===== src/rtl/lpddr5_rw_arbiter.sv =====
// Read/write command scheduler for an LPDDR5 controller: write-drain watermarks,
// bus turnaround gaps, starvation guards and refresh precedence.
module lpddr5_rw_arbiter #(
  parameter int ADDR_WIDTH   = 18,
  parameter int QDEPTH       = 16,
  parameter int WR_HIGH_WM   = 12,
  parameter int WR_LOW_WM    = 4,
  parameter int STARVE_LIMIT = 32,
  parameter int T_RTW        = 6,
  parameter int T_WTR        = 8
) (
  input  logic                      clk,
  input  logic                      rst,
  input  logic                      rd_req,
  input  logic [ADDR_WIDTH-1:0]     rd_addr,
  output logic                      rd_ack,
  input  logic                      wr_req,
  input  logic [ADDR_WIDTH-1:0]     wr_addr,
  input  logic [$clog2(QDEPTH):0]   wr_count,
  output logic                      wr_ack,
  input  logic                      ref_req,
  output logic                      ref_ack,
  output logic                      iss_valid,
  output logic [1:0]                iss_cmd,
  output logic [ADDR_WIDTH-1:0]     iss_addr,
  input  logic                      iss_ready,
  output logic                      wr_mode
);
  localparam int WCW  = $clog2(QDEPTH) + 1;
  localparam int SW   = $clog2(STARVE_LIMIT + 1);
  localparam int TMAX = (T_RTW > T_WTR) ? T_RTW : T_WTR;
  localparam int TW   = $clog2(TMAX + 1);

  localparam logic [WCW-1:0] HI_WM = WCW'(WR_HIGH_WM);
  localparam logic [WCW-1:0] LO_WM = WCW'(WR_LOW_WM);
  localparam logic [SW-1:0]  SLIM  = SW'(STARVE_LIMIT);
  localparam logic [TW-1:0]  TRTW  = TW'(T_RTW);
  localparam logic [TW-1:0]  TWTR  = TW'(T_WTR);

  localparam logic [1:0] CMD_NONE = 2'b00;
  localparam logic [1:0] CMD_RD   = 2'b01;
  localparam logic [1:0] CMD_WR   = 2'b10;
  localparam logic [1:0] CMD_REF  = 2'b11;

  typedef enum logic [2:0] {S_READ, S_WRITE, S_RTW, S_WTR, S_REF} state_e;

  state_e                state_q, state_d;
  logic                  ret_mode_q, ret_mode_d;
  logic [TW-1:0]         turn_cnt_q, turn_cnt_d;
  logic [SW-1:0]         wr_starve_q, wr_starve_d;
  logic [SW-1:0]         rd_starve_q, rd_starve_d;
  logic                  iss_valid_q, iss_valid_d;
  logic [1:0]            iss_cmd_q, iss_cmd_d;
  logic [ADDR_WIDTH-1:0] iss_addr_q, iss_addr_d;
  logic                  wr_mode_q, wr_mode_d;
  logic                  hs, rd_sw, wr_sw;

  assign hs    = iss_valid_q && iss_ready;
  assign rd_sw = (wr_count >= HI_WM) || (!rd_req && wr_req) || (wr_starve_q == SLIM);
  assign wr_sw = (!wr_req && rd_req) || ((wr_count <= LO_WM) && rd_req) ||
                 ((rd_starve_q == SLIM) && (wr_count < HI_WM));

  always_comb begin
    state_d     = state_q;
    ret_mode_d  = ret_mode_q;
    turn_cnt_d  = turn_cnt_q;
    wr_starve_d = wr_starve_q;
    rd_starve_d = rd_starve_q;
    iss_valid_d = iss_valid_q;
    iss_cmd_d   = iss_cmd_q;
    iss_addr_d  = iss_addr_q;

    if (state_q == S_READ && wr_req && wr_starve_q != SLIM) wr_starve_d = wr_starve_q + SW'(1);
    if (state_q == S_WRITE && rd_req && rd_starve_q != SLIM) rd_starve_d = rd_starve_q + SW'(1);

    if (hs) begin
      iss_valid_d = 1'b0;
      iss_cmd_d   = CMD_NONE;
      iss_addr_d  = '0;
      if (iss_cmd_q == CMD_REF) state_d = ret_mode_q ? S_WRITE : S_READ;
    end else if (!iss_valid_q) begin
      // Decisions only while nothing is presented, so a command is never withdrawn.
      unique case (state_q)
        S_READ: begin
          if (ref_req) begin
            ret_mode_d = 1'b0; state_d = S_REF;
            iss_valid_d = 1'b1; iss_cmd_d = CMD_REF; iss_addr_d = '0;
          end else if (rd_sw) begin
            state_d = S_RTW; turn_cnt_d = TRTW;
          end else if (rd_req) begin
            iss_valid_d = 1'b1; iss_cmd_d = CMD_RD; iss_addr_d = rd_addr;
          end
        end
        S_WRITE: begin
          if (ref_req) begin
            ret_mode_d = 1'b1; state_d = S_REF;
            iss_valid_d = 1'b1; iss_cmd_d = CMD_REF; iss_addr_d = '0;
          end else if (wr_sw) begin
            state_d = S_WTR; turn_cnt_d = TWTR;
          end else if (wr_req) begin
            iss_valid_d = 1'b1; iss_cmd_d = CMD_WR; iss_addr_d = wr_addr;
          end
        end
        // Counter is loaded with T and the state is left as it steps to 0: T cycles in TURN.
        S_RTW: begin
          turn_cnt_d = turn_cnt_q - TW'(1);
          if (turn_cnt_q <= TW'(1)) begin state_d = S_WRITE; turn_cnt_d = '0; end
        end
        S_WTR: begin
          turn_cnt_d = turn_cnt_q - TW'(1);
          if (turn_cnt_q <= TW'(1)) begin state_d = S_READ; turn_cnt_d = '0; end
        end
        default: ;
      endcase
    end

    if (state_d == S_WRITE && state_q != S_WRITE) wr_starve_d = '0;
    if (state_d == S_READ && state_q != S_READ)   rd_starve_d = '0;

    wr_mode_d = (state_d == S_WRITE) || (state_d == S_WTR) || (state_d == S_REF && ret_mode_d);
  end

  always_ff @(posedge clk or posedge rst) begin
    if (rst) begin
      state_q     <= S_READ;
      ret_mode_q  <= 1'b0;
      turn_cnt_q  <= '0;
      wr_starve_q <= '0;
      rd_starve_q <= '0;
      iss_valid_q <= 1'b0;
      iss_cmd_q   <= CMD_NONE;
      iss_addr_q  <= '0;
      wr_mode_q   <= 1'b0;
    end else begin
      state_q     <= state_d;
      ret_mode_q  <= ret_mode_d;
      turn_cnt_q  <= turn_cnt_d;
      wr_starve_q <= wr_starve_d;
      rd_starve_q <= rd_starve_d;
      iss_valid_q <= iss_valid_d;
      iss_cmd_q   <= iss_cmd_d;
      iss_addr_q  <= iss_addr_d;
      wr_mode_q   <= wr_mode_d;
    end
  end

  assign iss_valid = iss_valid_q;
  assign iss_cmd   = iss_cmd_q;
  assign iss_addr  = iss_addr_q;
  assign wr_mode   = wr_mode_q;
  assign rd_ack    = hs && (iss_cmd_q == CMD_RD);
  assign wr_ack    = hs && (iss_cmd_q == CMD_WR);
  assign ref_ack   = hs && (iss_cmd_q == CMD_REF);
endmodule


===== config.mk =====
export PLATFORM = asap7
export DESIGN_NAME = lpddr5_rw_arbiter
export DESIGN_NICKNAME = d
export VERILOG_FILES = /design/src/rtl/lpddr5_rw_arbiter.sv
export SDC_FILE = /design/constraint.sdc
export NUM_CORES = 1
export LEC_CHECK = 0
export ABC_CLOCK_PERIOD_IN_PS = 230
export BUFFER_PORTS_ARGS = -buffer_cell BUFx2_ASAP7_75t_R
export CELL_PAD_IN_SITES_DETAIL_PLACEMENT = 1
export CELL_PAD_IN_SITES_GLOBAL_PLACEMENT = 2
export CORE_ASPECT_RATIO = 1.1
export CORE_UTILIZATION = 36
export CORNER = BC
export DETAILED_ROUTE_END_ITERATION = 10
export GPL_ROUTABILITY_DRIVEN = 0
export PLACE_DENSITY = 0.86
export SLEW_MARGIN = 40
export SYNTH_ARGS = -nofsm -noshare
export SYNTH_HDL_FRONTEND = slang
export SYNTH_SLANG_ARGS = --single-unit

===== constraint.sdc =====
# times in ps, capacitances in fF
create_clock -name clk -period 230 [get_ports clk]
set_input_delay 46 -clock clk [delete_from_list [all_inputs] [get_ports clk]]
set_output_delay 46 -clock clk [all_outputs]
set_load 1 [all_outputs]

## Word-level counts from Yosys, hierarchy flattened

Cells that the tools add are included.

- Bits in registers: 42
- Bits in latches: 0
- RAM bits: 0
- Memory bits (read-only): 0
- Output and inout bits: 25
- Word-level logic and storage cells: 127
- Memories kept: 0

- $add $sub $neg: 3
- Multipliers: 0
- Divide/modulo/power cells: 0
- Magnitude comparators: 4
- Equal/unequal tests: 23
- Shift operators: 0
- Mux-type cells: 53
- Bitwise logic cells: 2
- Reductions and logical operators: 33

Operators by type and width:

| operator | count |
|---|---|
| $mux W18 | 8 |
| $pmux W18 S2 | 1 |
| $mux W3 | 9 |
| $mux W6 | 4 |
| $mux W4 | 5 |
| $mux W2 | 8 |
| $ne A4 B4 Y1 const B | 4 |
| $logic_and A1 B1 Y1 | 15 |
| $mux W1 | 13 |
| $add A6 B1 Y6 const B | 2 |
| $eq A6 B6 Y1 const B | 2 |
| $ne A6 B6 Y1 const B | 2 |
| $pmux W3 S4 | 1 |
| $pmux W4 S3 | 1 |
| $eq A3 B2 Y1 const B | 3 |
| $reduce_bool A3 Y1 | 3 |
| $ne A2 B2 Y1 const B | 4 |
| $reduce_and A7 Y1 | 1 |
| $eq A3 B1 Y1 const B | 2 |
| $logic_not A3 Y1 | 2 |
| $logic_or A1 B1 Y1 | 6 |
| $reduce_and A6 Y1 | 1 |
| $ge A5 B4 Y1 const B | 1 |
| $le A5 B3 Y1 const B | 1 |
| 14 further kinds | 19 |

## Longest topological paths before layout

Gate-level depths: netlist (run 1).

- Depth after elaboration: 12
- Depth in mapped cells: 8

## Worst setup path before layout (run 1)

No wires, ideal clock.

- Kind: reg2reg
- Start: register state_q[1]
- End: register wr_starve_q[5]
- Data arrival time: 181.8 ps
- Required time: 215.4 ps
- Slack: 33.6 ps
- Cell stages (with the launch flop): 7
- Clock period less this slack: 196.4 ps
- Cells stage by stage: DFFASRHQNx1 -> BUFx4f -> NAND3x1 -> OR4x1 -> OR4x1 -> XNOR2x1 -> OA21x2

- Word-level cells in the longest chain between the ends: 8

RTL lines:

| what | RTL line | text |
|---|---|---|
| start: declaration | 47 | `state_e state_q, state_d;` |
| start signal: assignment | 135 | `state_q <= state_d;` |
| $mux W3 (on tied branches) | 98, 88 |  |
| $mux W3 (on tied branches) | 95, 85 |  |
| $pmux W3 S4 | 83 | `unique case (state_q)` |
| $mux W3 | 81 | `end else if (!iss_valid_q) begin` |
| $mux W3 | 76 | `if (hs) begin` |
| $eq A3 B1 Y1 | 117 | `if (state_d == S_WRITE && state_q != S_WRITE) wr_starve_d = '0;` |
| $logic_and A1 B1 Y1 | 117 |  |
| $mux W6 / $reduce_bool A2 Y1 (equally long branches) | - |  |
| end signal: assignment | 138 | `wr_starve_q <= wr_starve_d;` |
| end: declaration | 50 | `logic [SW-1:0] wr_starve_q, wr_starve_d;` |

Parallel ways exist; a longest one is shown, timed or not.
A chain may end at the register's enable or synchronous reset.

## Worst setup path after layout (run 1)

- Start: register state_q[2]
- End: register iss_addr_q[7], in the netlist iss_addr[7]

- Word-level cells in the longest chain between the ends: 4

RTL lines:

| what | RTL line | text |
|---|---|---|
| $eq A3 B1 Y1 / $logic_not A3 Y1 (equally long branches) | 83 |  |
| $pmux W18 S2 | 83 |  |
| $mux W18 | 81 |  |
| $mux W18 | 76 |  |
| end signal: assignment | 142 | `iss_addr_q <= iss_addr_d;` |
| end: declaration | 54 | `logic [ADDR_WIDTH-1:0] iss_addr_q, iss_addr_d;` |

Parallel ways exist; a longest one is shown, timed or not. The select of a mux whose other input is x is not followed.

==> results of run 1 <==
path summary, 6_finish.rpt:
kind	slack [ps]	to	start
setup / recovery	8	iss_addr[7]	state_q[2]
hold / removal	25	iss_valid	iss_ready
setup reg to reg	8	iss_addr[7]	state_q[2]
hold reg to reg	42	ret_mode_q	ret_mode_q
max in group asynchronous	144	state_q[1]	rst
min in group asynchronous	25	rd_starve_q[1]	rst
synth_stat cells, types with 3 or more instances:
| library cell | count | area (um2) |
|---|---|---|
| AND4x1 | 6 | 0.612 |
| NAND2x1 | 10 | 0.875 |
| BUFx2 | 16 | 1.17 |
| AOI21x1 | 3 | 0.350 |
| AO21x2 | 19 | 1.94 |
| OAI21x1 | 5 | 0.583 |
| NOR2x1 | 26 | 2.27 |
| OA211x2 | 26 | 3.03 |
| AND3x1 | 10 | 0.875 |
| OR2x2 | 4 | 0.350 |
| NOR3x1 | 3 | 0.481 |
| AO21x1 | 26 | 2.27 |
| XNOR2x2 | 4 | 0.642 |
| DFFASRHQNx1 | 42 | 15.9 |
| AND2x2 | 19 | 1.66 |
| OR3x1 | 6 | 0.525 |
| OA21x2 | 29 | 2.96 |
| OR5x1 | 4 | 0.467 |
| AO22x1 | 3 | 0.394 |
| INVx1 | 40 | 1.75 |
cells by family (layout without fill, tap and decap cells):
group                  Yosys count  in the layout  synth area share [%]
AO/OA/AOI/OAI                  120            121                  30.6
XOR/XNOR                         7              7                  2.66
AND/OR/NAND/NOR                 92             92                  20.2
buffers and inverters           66            142                  9.17
flip-flops                      42             42                  37.2
other                            1             42                 0.102
per-layer routing:
layer,track usage [%],wire (um)
M2,16.0,375
M3,16.5,536
M4,1.97,75
M5,2.25,36
M6,0,0
M7,0,0
sequential cells by signal, summed over array words and instances (netlist names):
register,cells
iss_cmd,2
turn_cnt_q,4
wr_starve_q,6
ret_mode_q,1
rd_starve_q,6
state_q,3
iss_valid,1
wr_mode,1
iss_addr,18
cells in the final DEF, fill, tap and decap left out, drive strengths merged, types with 4 or more instances in the layout:
master | Yosys | routed
BUF | 22 | 97
AND3 | 10 | 10
NAND2 | 10 | 10
NOR2 | 26 | 26
XNOR2 | 5 | 5
OR5 | 4 | 4
AND2 | 19 | 19
OAI21 | 5 | 6
AND4 | 6 | 6
INV | 44 | 45
OA21 | 29 | 29
OA211 | 26 | 26
AO21 | 45 | 45
TIEHI | 1 | 42
OR2 | 4 | 4
OR3 | 6 | 6
DFFASRHQN | 42 | 42
repair_timing:
action | 4_1_cts | 5_1_grt
setup buffers | 2 | 0
endpoints found under the setup margin | 22 | 0
hold buffers | 0 | 0
worst max-delay path, stage by stage (launching register included):
cell	delay [ps]
DFFASRHQNx1	66
NAND2x1	35
NOR2x1	16
OA31x2	23
BUFx3	25
OA211x2	30
AO21x2	18
report_power, final:
| group | internal [mW] | total (mW) | switching [mW] |
|---|---|---|---|
| registers | 0.391 | 0.494 | 0.103 |
| clock network | 0.0742 | 0.166 | 0.0914 |
| logic | 0.418 | 0.763 | 0.345 |
layout make-up:
type                       instances  area, um2
clock inverter                     1     0.0729
multi-input combinational        220       23.0
sequential                        42       15.9
timing repair buffer              91       6.98
inverter                          44       2.06
tie                               42       1.84
fill                             823       64.0
clock buffer                       6      0.685
tap                               84       2.45
==> results.json, run 1 <==
{
  "power_mw": 1.42,
  "syn_to_final_growth_pct": 23.9,
  "grt.total_usage_pct": 7.59,
  "dp_hpwl_um": 800,
  "htree_levels": 2,
  "finalWorstPathRequiredPeriod_ps": 222,
  "final_antenna_net_count": 0,
  "ioPinCount": 72,
  "hold_viol_final": 0,
  "fp-row-count": 42,
  "final_layout_size_suffix_gt1_share_pct": 46.6,
  "drt_iter0_markers": 69,
  "avgSynthCellArea_um2": 0.130,
  "critPathKind": "register to register",
  "rsz0062_at_grt": "false",
  "wl_per_cell_um": 1.93,
  "fin_nets": 493,
  "finClkSkew_ps": 2.56,
  "worst_r2r_path_depth": 6,
  "tightest_slew_ps": 109,
  "final-instance-count-excl-fill": 530,
  "via_count": 3411,
  "cellPowerDensity_mw_per_mm2": 26800,
  "cts.clk_slew.worst_paths_ps": 18,
  "drv_slew": 0,
  "clock_sinks": 42,
  "cts_root_buf": "BUFx4",
  "hold_class": "primary input to register",
  "grt_overflow": 0,
  "synth_cell_types": 37,
  "timing.hold.ws_ps": 24.5,
  "yosysSeqAreaShare_pct": 37.2,
  "die_h_um": 13.4,
  "synth-seq-cells": 42,
  "cts_tree": "done",
  "fin_util_pct": 45.3,
  "fin_crit_sh_pct": 96.7,
  "fmaxAchievable_ghz": 4.50,
  "finalInstanceArea_um2": 53.0,
  "syn_area_um2": 42.7,
  "setup_violations": 0,
  "cts_resized": 0,
  "start_kind": "register",
  "finalSetupTns_ps": 0,
  "status": "complete, no violations",
  "synthCells": 328,
  "cts_buffers": 5,
  "worst_slack_ps": 7.56,
  "firstDrtPassIters": 4,
  "slew_headroom_pct": 65.9,
  "io_buffers": 71,
  "grt_pass1_wl_um": 1640,
  "cts.path.max_buffers": 2,
  "cp_max_fo": 20,
  "first_global_vias": 3382,
  "dpl-instance-area_um2": 51.9,
  "synth_flop_cell": "DFFASRHQNx1",
  "cp.arrival_ps": 262,
  "grt_max_degree": 23,
  "num_antenna_cells": 0,
  "initial_core_util_pct": 36.5,
  "die-area_um2": 166,
  "die_w_um": 12.4,
  "viasPerCell": 6.44,
  "async_flop_share_pct": 100,
  "holdPathStages": 3,
  "worst_setup_path_end_kind": "register",
  "drcViolationCount": 0,
  "required_ps": 269,
  "p_leak_nw": 27.5,
  "ir_drop_mv": 8.51,
  "drv_cap": 0,
  "routed_wl_um": 1020,
  "design.core.area_um2": 117,
  "clk_latency_ps": 43,
  "place_inst": 520,
  "place_ws_ps": -7.51,
  "yosysWarnings": 1
}
Note: power is estimated with default switching activity, not from simulation.
==> inputs of run 2 (changes only) <==
ABC_CLOCK_PERIOD_IN_PS = 220   (was 230)
clock period = 220 ps   (was 230 ps; I/O delays follow)
==> run 2 against run 1 <==
  * Clock skew increased by 0.18 ps
  * Die area unchanged
  * Total power increased by 9.1%
  * Largest cell class unchanged
  * Highest routed layer unchanged
==> results.json, run 2 (synthesis results as in run 1) <==
{
  "use_m4_pct": 1.87,
  "syn_to_final_growth_pct": 26.7,
  "largest_register_ffs": 18,
  "num_antenna_cells": 0,
  "final_layout_size_suffix_gt1_share_pct": 47.8,
  "via_count": 3415,
  "seq_power_share_pct": 32.5,
  "setup.worst_path.start": "iss_valid",
  "setup_violations": 0,
  "dpl-instance-area_um2": 52.9,
  "cp_max_fo": 11,
  "status": "complete, no violations",
  "fin_crit_sh_pct": 97.2,
  "combPwrFrac_pct": 54.2,
  "start_kind": "register",
  "final_antenna_net_count": 0,
  "drcViolationCount": 0,
  "finClkSkew_ps": 2.74,
  "clockPowerShare_pct": 13.3,
  "viasPerCell": 6.35,
  "ir_drop_mv": 8.02,
  "drt_iter0_markers": 45,
  "finalSetupTns_ps": 0,
  "fmaxAchievable_ghz": 4.67,
  "io_buffers": 71,
  "worst_r2r_path_depth": 6,
  "clock_sinks": 42,
  "finalWorstPathRequiredPeriod_ps": 214,
  "grtUsagem2_pct": 16.2,
  "grt.total_usage_pct": 7.29,
  "fin_util_pct": 46.3,
  "switching_share_pct": 36.9,
  "fp-row-count": 42,
  "grt_overflow": 0,
  "htree_levels": 2,
  "slew_headroom_pct": 71.5,
  "tightest_slew_ps": 91.1,
  "final_common_cell": "BUFx2",
  "routed_wl_um": 994,
  "use_m3_pct": 15.2,
  "dp_hpwl_um": 775,
  "cts_buffers": 5,
  "place_ws_ps": 0.168,
  "required_ps": 176,
  "p_leak_nw": 29.0,
  "grt_pass1_wl_um": 1600,
  "cp.arrival_ps": 170,
  "cts.path.max_buffers": 2,
  "rr_endpoint": "iss_addr[4]",
  "clk_latency_ps": 43,
  "ioPinCount": 72,
  "cts_tree": "done",
  "die-area_um2": 166,
  "initial_core_util_pct": 36.5,
  "grt_max_degree": 30,
  "critPathKind": "register to output port",
  "hold_viol_final": 0,
  "die_h_um": 13.4,
  "drv_slew": 0,
  "drv_cap": 0,
  "p_switching_mw": 0.572,
  "worst_slack_ps": 6.06,
  "rsz0062_at_grt": "false",
  "ff2ff_setup_slack_ps": 10,
  "cts.clk_slew.worst_paths_ps": 19,
  "firstDrtPassIters": 3,
  "hold_class": "primary input to asynchronous set/reset pin",
  "r2r_start": "wr_starve_q[3]",
  "first_global_vias": 3398,
  "fin_nets": 500,
  "cts_root_buf": "BUFx4",
  "worst_setup_path_end_kind": "output port",
  "design.core.area_um2": 117,
  "finalInstanceArea_um2": 54.2,
  "wl_per_cell_um": 1.85,
  "cts_setup_buffers": 0,
  "intPower_mw": 0.979,
  "top_usage_layer": "M2",
  "final_cell_mix": "BUFx2, DFFASRHQNx1, TIEHIx1",
  "cellPowerDensity_mw_per_mm2": 28700,
  "die_w_um": 12.4
}
## run 2: changes by cell type in the layout (fill, tap and decap cells not counted)
cell / delta
BUFx3: +3
AND2x4: +1
BUFx12: +1
INVx3: -1
AND4x1: -1
BUFx6f: +4
AND4x2: +1
INVx4: +1
AND2x2: -1
## run 2: worst max-delay path by stage
| stage | endpoint | slack (ps) | cells past startpoint |
|---|---|---|---|
| after global placement | iss_addr[3] | 1 | 7 |
| after global routing | wr_ack | 0.9 | 5 |
| final | wr_ack | 6 | 5 |
| after floorplan | wr_starve_q[5] | 24 | 6 |
| after detailed placement | iss_addr[3] | 0.2 | 7 |
| after CTS | iss_cmd[1] | 2 | 6 |
## run 2: cell type report
| class | instances | area (um2) |
|---|---|---|
| well taps | 84 | 2.45 |
| repair buffers | 98 | 7.83 |
| inverters | 44 | 2.06 |
| fillers | 819 | 62.8 |
| clock buffers | 7 | 0.919 |
| clock inverters | 1 | 0.0875 |
| tie cells | 42 | 1.84 |
| multi-input cells | 220 | 23.1 |
| flip-flops and latches | 42 | 15.9 |
## run 2: power by group through the flow
stage / logic, mW / registers (mW) / clock network [mW]
global placement: 0.829 / 0.510 / 0
finish: 0.841 / 0.504 / 0.207
global route: 0.884 / 0.513 / 0.219
detailed placement: 0.836 / 0.512 / 0
floorplan: 0.639 / 0.521 / 0
CTS: 0.842 / 0.504 / 0.210
## run 2: routing by layer
metal	part of all wire (%)	wire [um]	vias up
M1	-	-	1334
M2	38	381	1887
M3	50	501	148
M4	7.1	71	46
M5	4.0	40	0
M6	0	0	0
M7	0	0	-
## run 2: critical path: stages (launching register included)
cell and delay, ps:
DFFASRHQNx1 45, BUFx6f 19, INVx6 7, AND2x4 21, AND3x1 19, BUFx2 14
## run 2: metrics by stage
stage	cells	hold WS, ps	total power [mW]
6_report	538	17.8	1.55
5_1_grt	538	18.9	1.62
4_1_cts	537	18.7	1.56
3_5_place_dp	529	42.3	1.35
3_3_place_gp	529	41.8	1.34
2_1_floorplan	369	38.4	1.16
## run 2: timing repair
| item | 4_1_cts | 5_1_grt |
|---|---|---|
| gates resized for setup | 1 | 2 |
| hold endpoints to repair | 0 | 0 |
| pin swaps | 0 | 1 |
| cloned | 0 | 1 |
| hold buffers | 0 | 0 |
| setup endpoints to repair | 2 | 23 |
==> inputs of run 3 (changes only) <==
PLACE_DENSITY = 0.95   (was 0.86)
==> run 3 against run 2 <==
  * Worst hold slack about the same
  * Utilization decreased by 0.24 points
  * Clock power decreased by 22%
  * First-iteration DRC count increased by 91%
  * Clock skew increased by 0.092 ps
  * Total power decreased by 2.6%
  * Register-to-register slack got worse by 6 ps
==> results.json, run 3 (synthesis results as in run 1) <==
{
  "die-area_um2": 166,
  "grt_overflow": 0,
  "ir_drop_mv": 7.22,
  "fin_crit_sh_pct": 98.2,
  "final-instance-count-excl-fill": 538,
  "clock_sinks": 42,
  "initial_core_util_pct": 36.5,
  "die_w_um": 12.4,
  "fin_nets": 500,
  "cts_root_buf": "BUFx4",
  "seq_area_um2": 15.9,
  "seq_power_share_pct": 33.6,
  "slew_headroom_pct": 73.3,
  "setup_violations": 0,
  "clockPowerShare_pct": 10.7,
  "final_common_cell": "BUFx2",
  "timing.hold.ws_ps": 17.8,
  "ioPinCount": 72,
  "switching_share_pct": 37.7,
  "worst_r2r_path_depth": 7,
  "fp-row-count": 42,
  "hold_viol_final": 0,
  "wl_per_cell_um": 1.87,
  "start_kind": "register",
  "p_leak_nw": 28.8,
  "intPower_mw": 0.942,
  "finClkSkew_ps": 2.83,
  "required_ps": 259,
  "rsz0062_at_grt": "false",
  "cts.hold.buffers_added": 0,
  "drcViolationCount": 0,
  "finalWorstPathRequiredPeriod_ps": 216,
  "grt_pass1_wl_um": 1610,
  "final_cell_mix": "BUFx2, DFFASRHQNx1, TIEHIx1",
  "drv_slew": 0,
  "die_h_um": 13.4,
  "hold_class": "primary input to asynchronous set/reset pin",
  "final_layout_size_suffix_gt1_share_pct": 47.8,
  "multi_input_comb_area_um2": 23.0,
  "critPathKind": "register to register",
  "grt.total_usage_pct": 7.39,
  "ff2ff_setup_slack_ps": 4,
  "first_global_vias": 3427,
  "firstDrtPassIters": 3,
  "via_count": 3454,
  "cts.path.max_buffers": 2,
  "design.core.area_um2": 117,
  "place_inst": 523,
  "worst_slack_ps": 4.03,
  "status": "complete, no violations",
  "final_antenna_net_count": 0,
  "cp.arrival_ps": 255,
  "wl_m2_um": 361,
  "rr_endpoint": "iss_addr[8]",
  "worst_setup_path_end_kind": "register",
  "routed-wl-m4_um": 64,
  "cts.clk_slew.worst_paths_ps": 18,
  "io_buffers": 71,
  "place_ws_ps": 6.32,
  "clk_latency_ps": 42,
  "finalSetupTns_ps": 0,
  "cts_tree": "done",
  "setup.worst_path.start": "iss_valid",
  "dp_hpwl_um": 790,
  "r2r_start": "iss_valid",
  "cellPowerDensity_mw_per_mm2": 28000,
  "fmaxAchievable_ghz": 4.63,
  "cts_buffers": 5,
  "routed_wl_um": 1010,
  "p_switching_mw": 0.569,
  "n_fill_cell": 824,
  "combPwrFrac_pct": 55.7,
  "viasPerCell": 6.42,
  "htree_levels": 2,
  "drv_cap": 0,
  "num_antenna_cells": 0,
  "syn_to_final_growth_pct": 26.0,
  "largest_register_ffs": 18,
  "tightest_slew_ps": 85.4,
  "cp_max_fo": 20,
  "drt_iter0_markers": 86,
  "wl_m3_um": 530,
  "grt_max_degree": 31
}
==> run 3: metrics by stage <==
step	power, mW	cell area (um2)	util (%)
after detailed placement	1.33	52.4	44.8
after floorplan	1.16	44.5	-
after global routing	1.57	53.9	46.1
final	1.51	53.9	46.1
after CTS	1.49	53.2	45.5
after global placement	1.31	52.4	44.8
==> run 3: timing repair <==
| item | CTS | global route |
|---|---|---|
| resized for setup | 2 | 0 |
| pin swaps | 0 | 0 |
| gates cloned | 0 | 1 |
| setup buffers | 0 | 6 |
| endpoints found under the setup margin | 1 | 20 |
==> run 3: final cells by class <==
cell class	count	area share (%)
well taps	84	4.55
multi-input cells	220	42.7
flip-flops and latches	42	29.6
tie cells	42	3.41
repair buffers	98	14.6
inverters	44	3.82
clock inverters	1	0.135
clock buffers	7	1.22
==> run 3: power by group through the flow <==
stage	registers [mW]	logic, mW	clock network, mW
after floorplan	0.521	0.639	0
after global placement	0.514	0.801	0
after detailed placement	0.518	0.813	0
after CTS	0.511	0.818	0.164
after global routing	0.515	0.882	0.172
final	0.507	0.841	0.162
==> run 3: worst max path at each step <==
stage                           endpoint  cells after the start
final                        iss_addr[8]                      7
after global routing         iss_addr[8]                      7
after CTS                        ref_ack                      4
after detailed placement     iss_addr[3]                      6
after global placement       iss_addr[8]                      6
after floorplan           wr_starve_q[5]                      6
==> run 3: worst max-delay path, cell delays in order, from the launching register on <==
cell and delay, ps:
DFFASRHQNx1 45, BUFx6f 17, BUFx6f 13, NAND3x1 14, OR5x1 49, BUFx6f 23
OA211x2 30, AO21x2 18
==> run 3: metal layers <==
metal | GRT usage (%) | vias to the layer above | part of all wire (%)
M1 | - | 1335 | -
M2 | 15.3 | 1903 | 36
M3 | 16.2 | 166 | 53
M4 | 1.63 | 50 | 6.4
M5 | 2.70 | 0 | 5.0
M6 | 0 | 0 | 0
M7 | 0 | - | 0
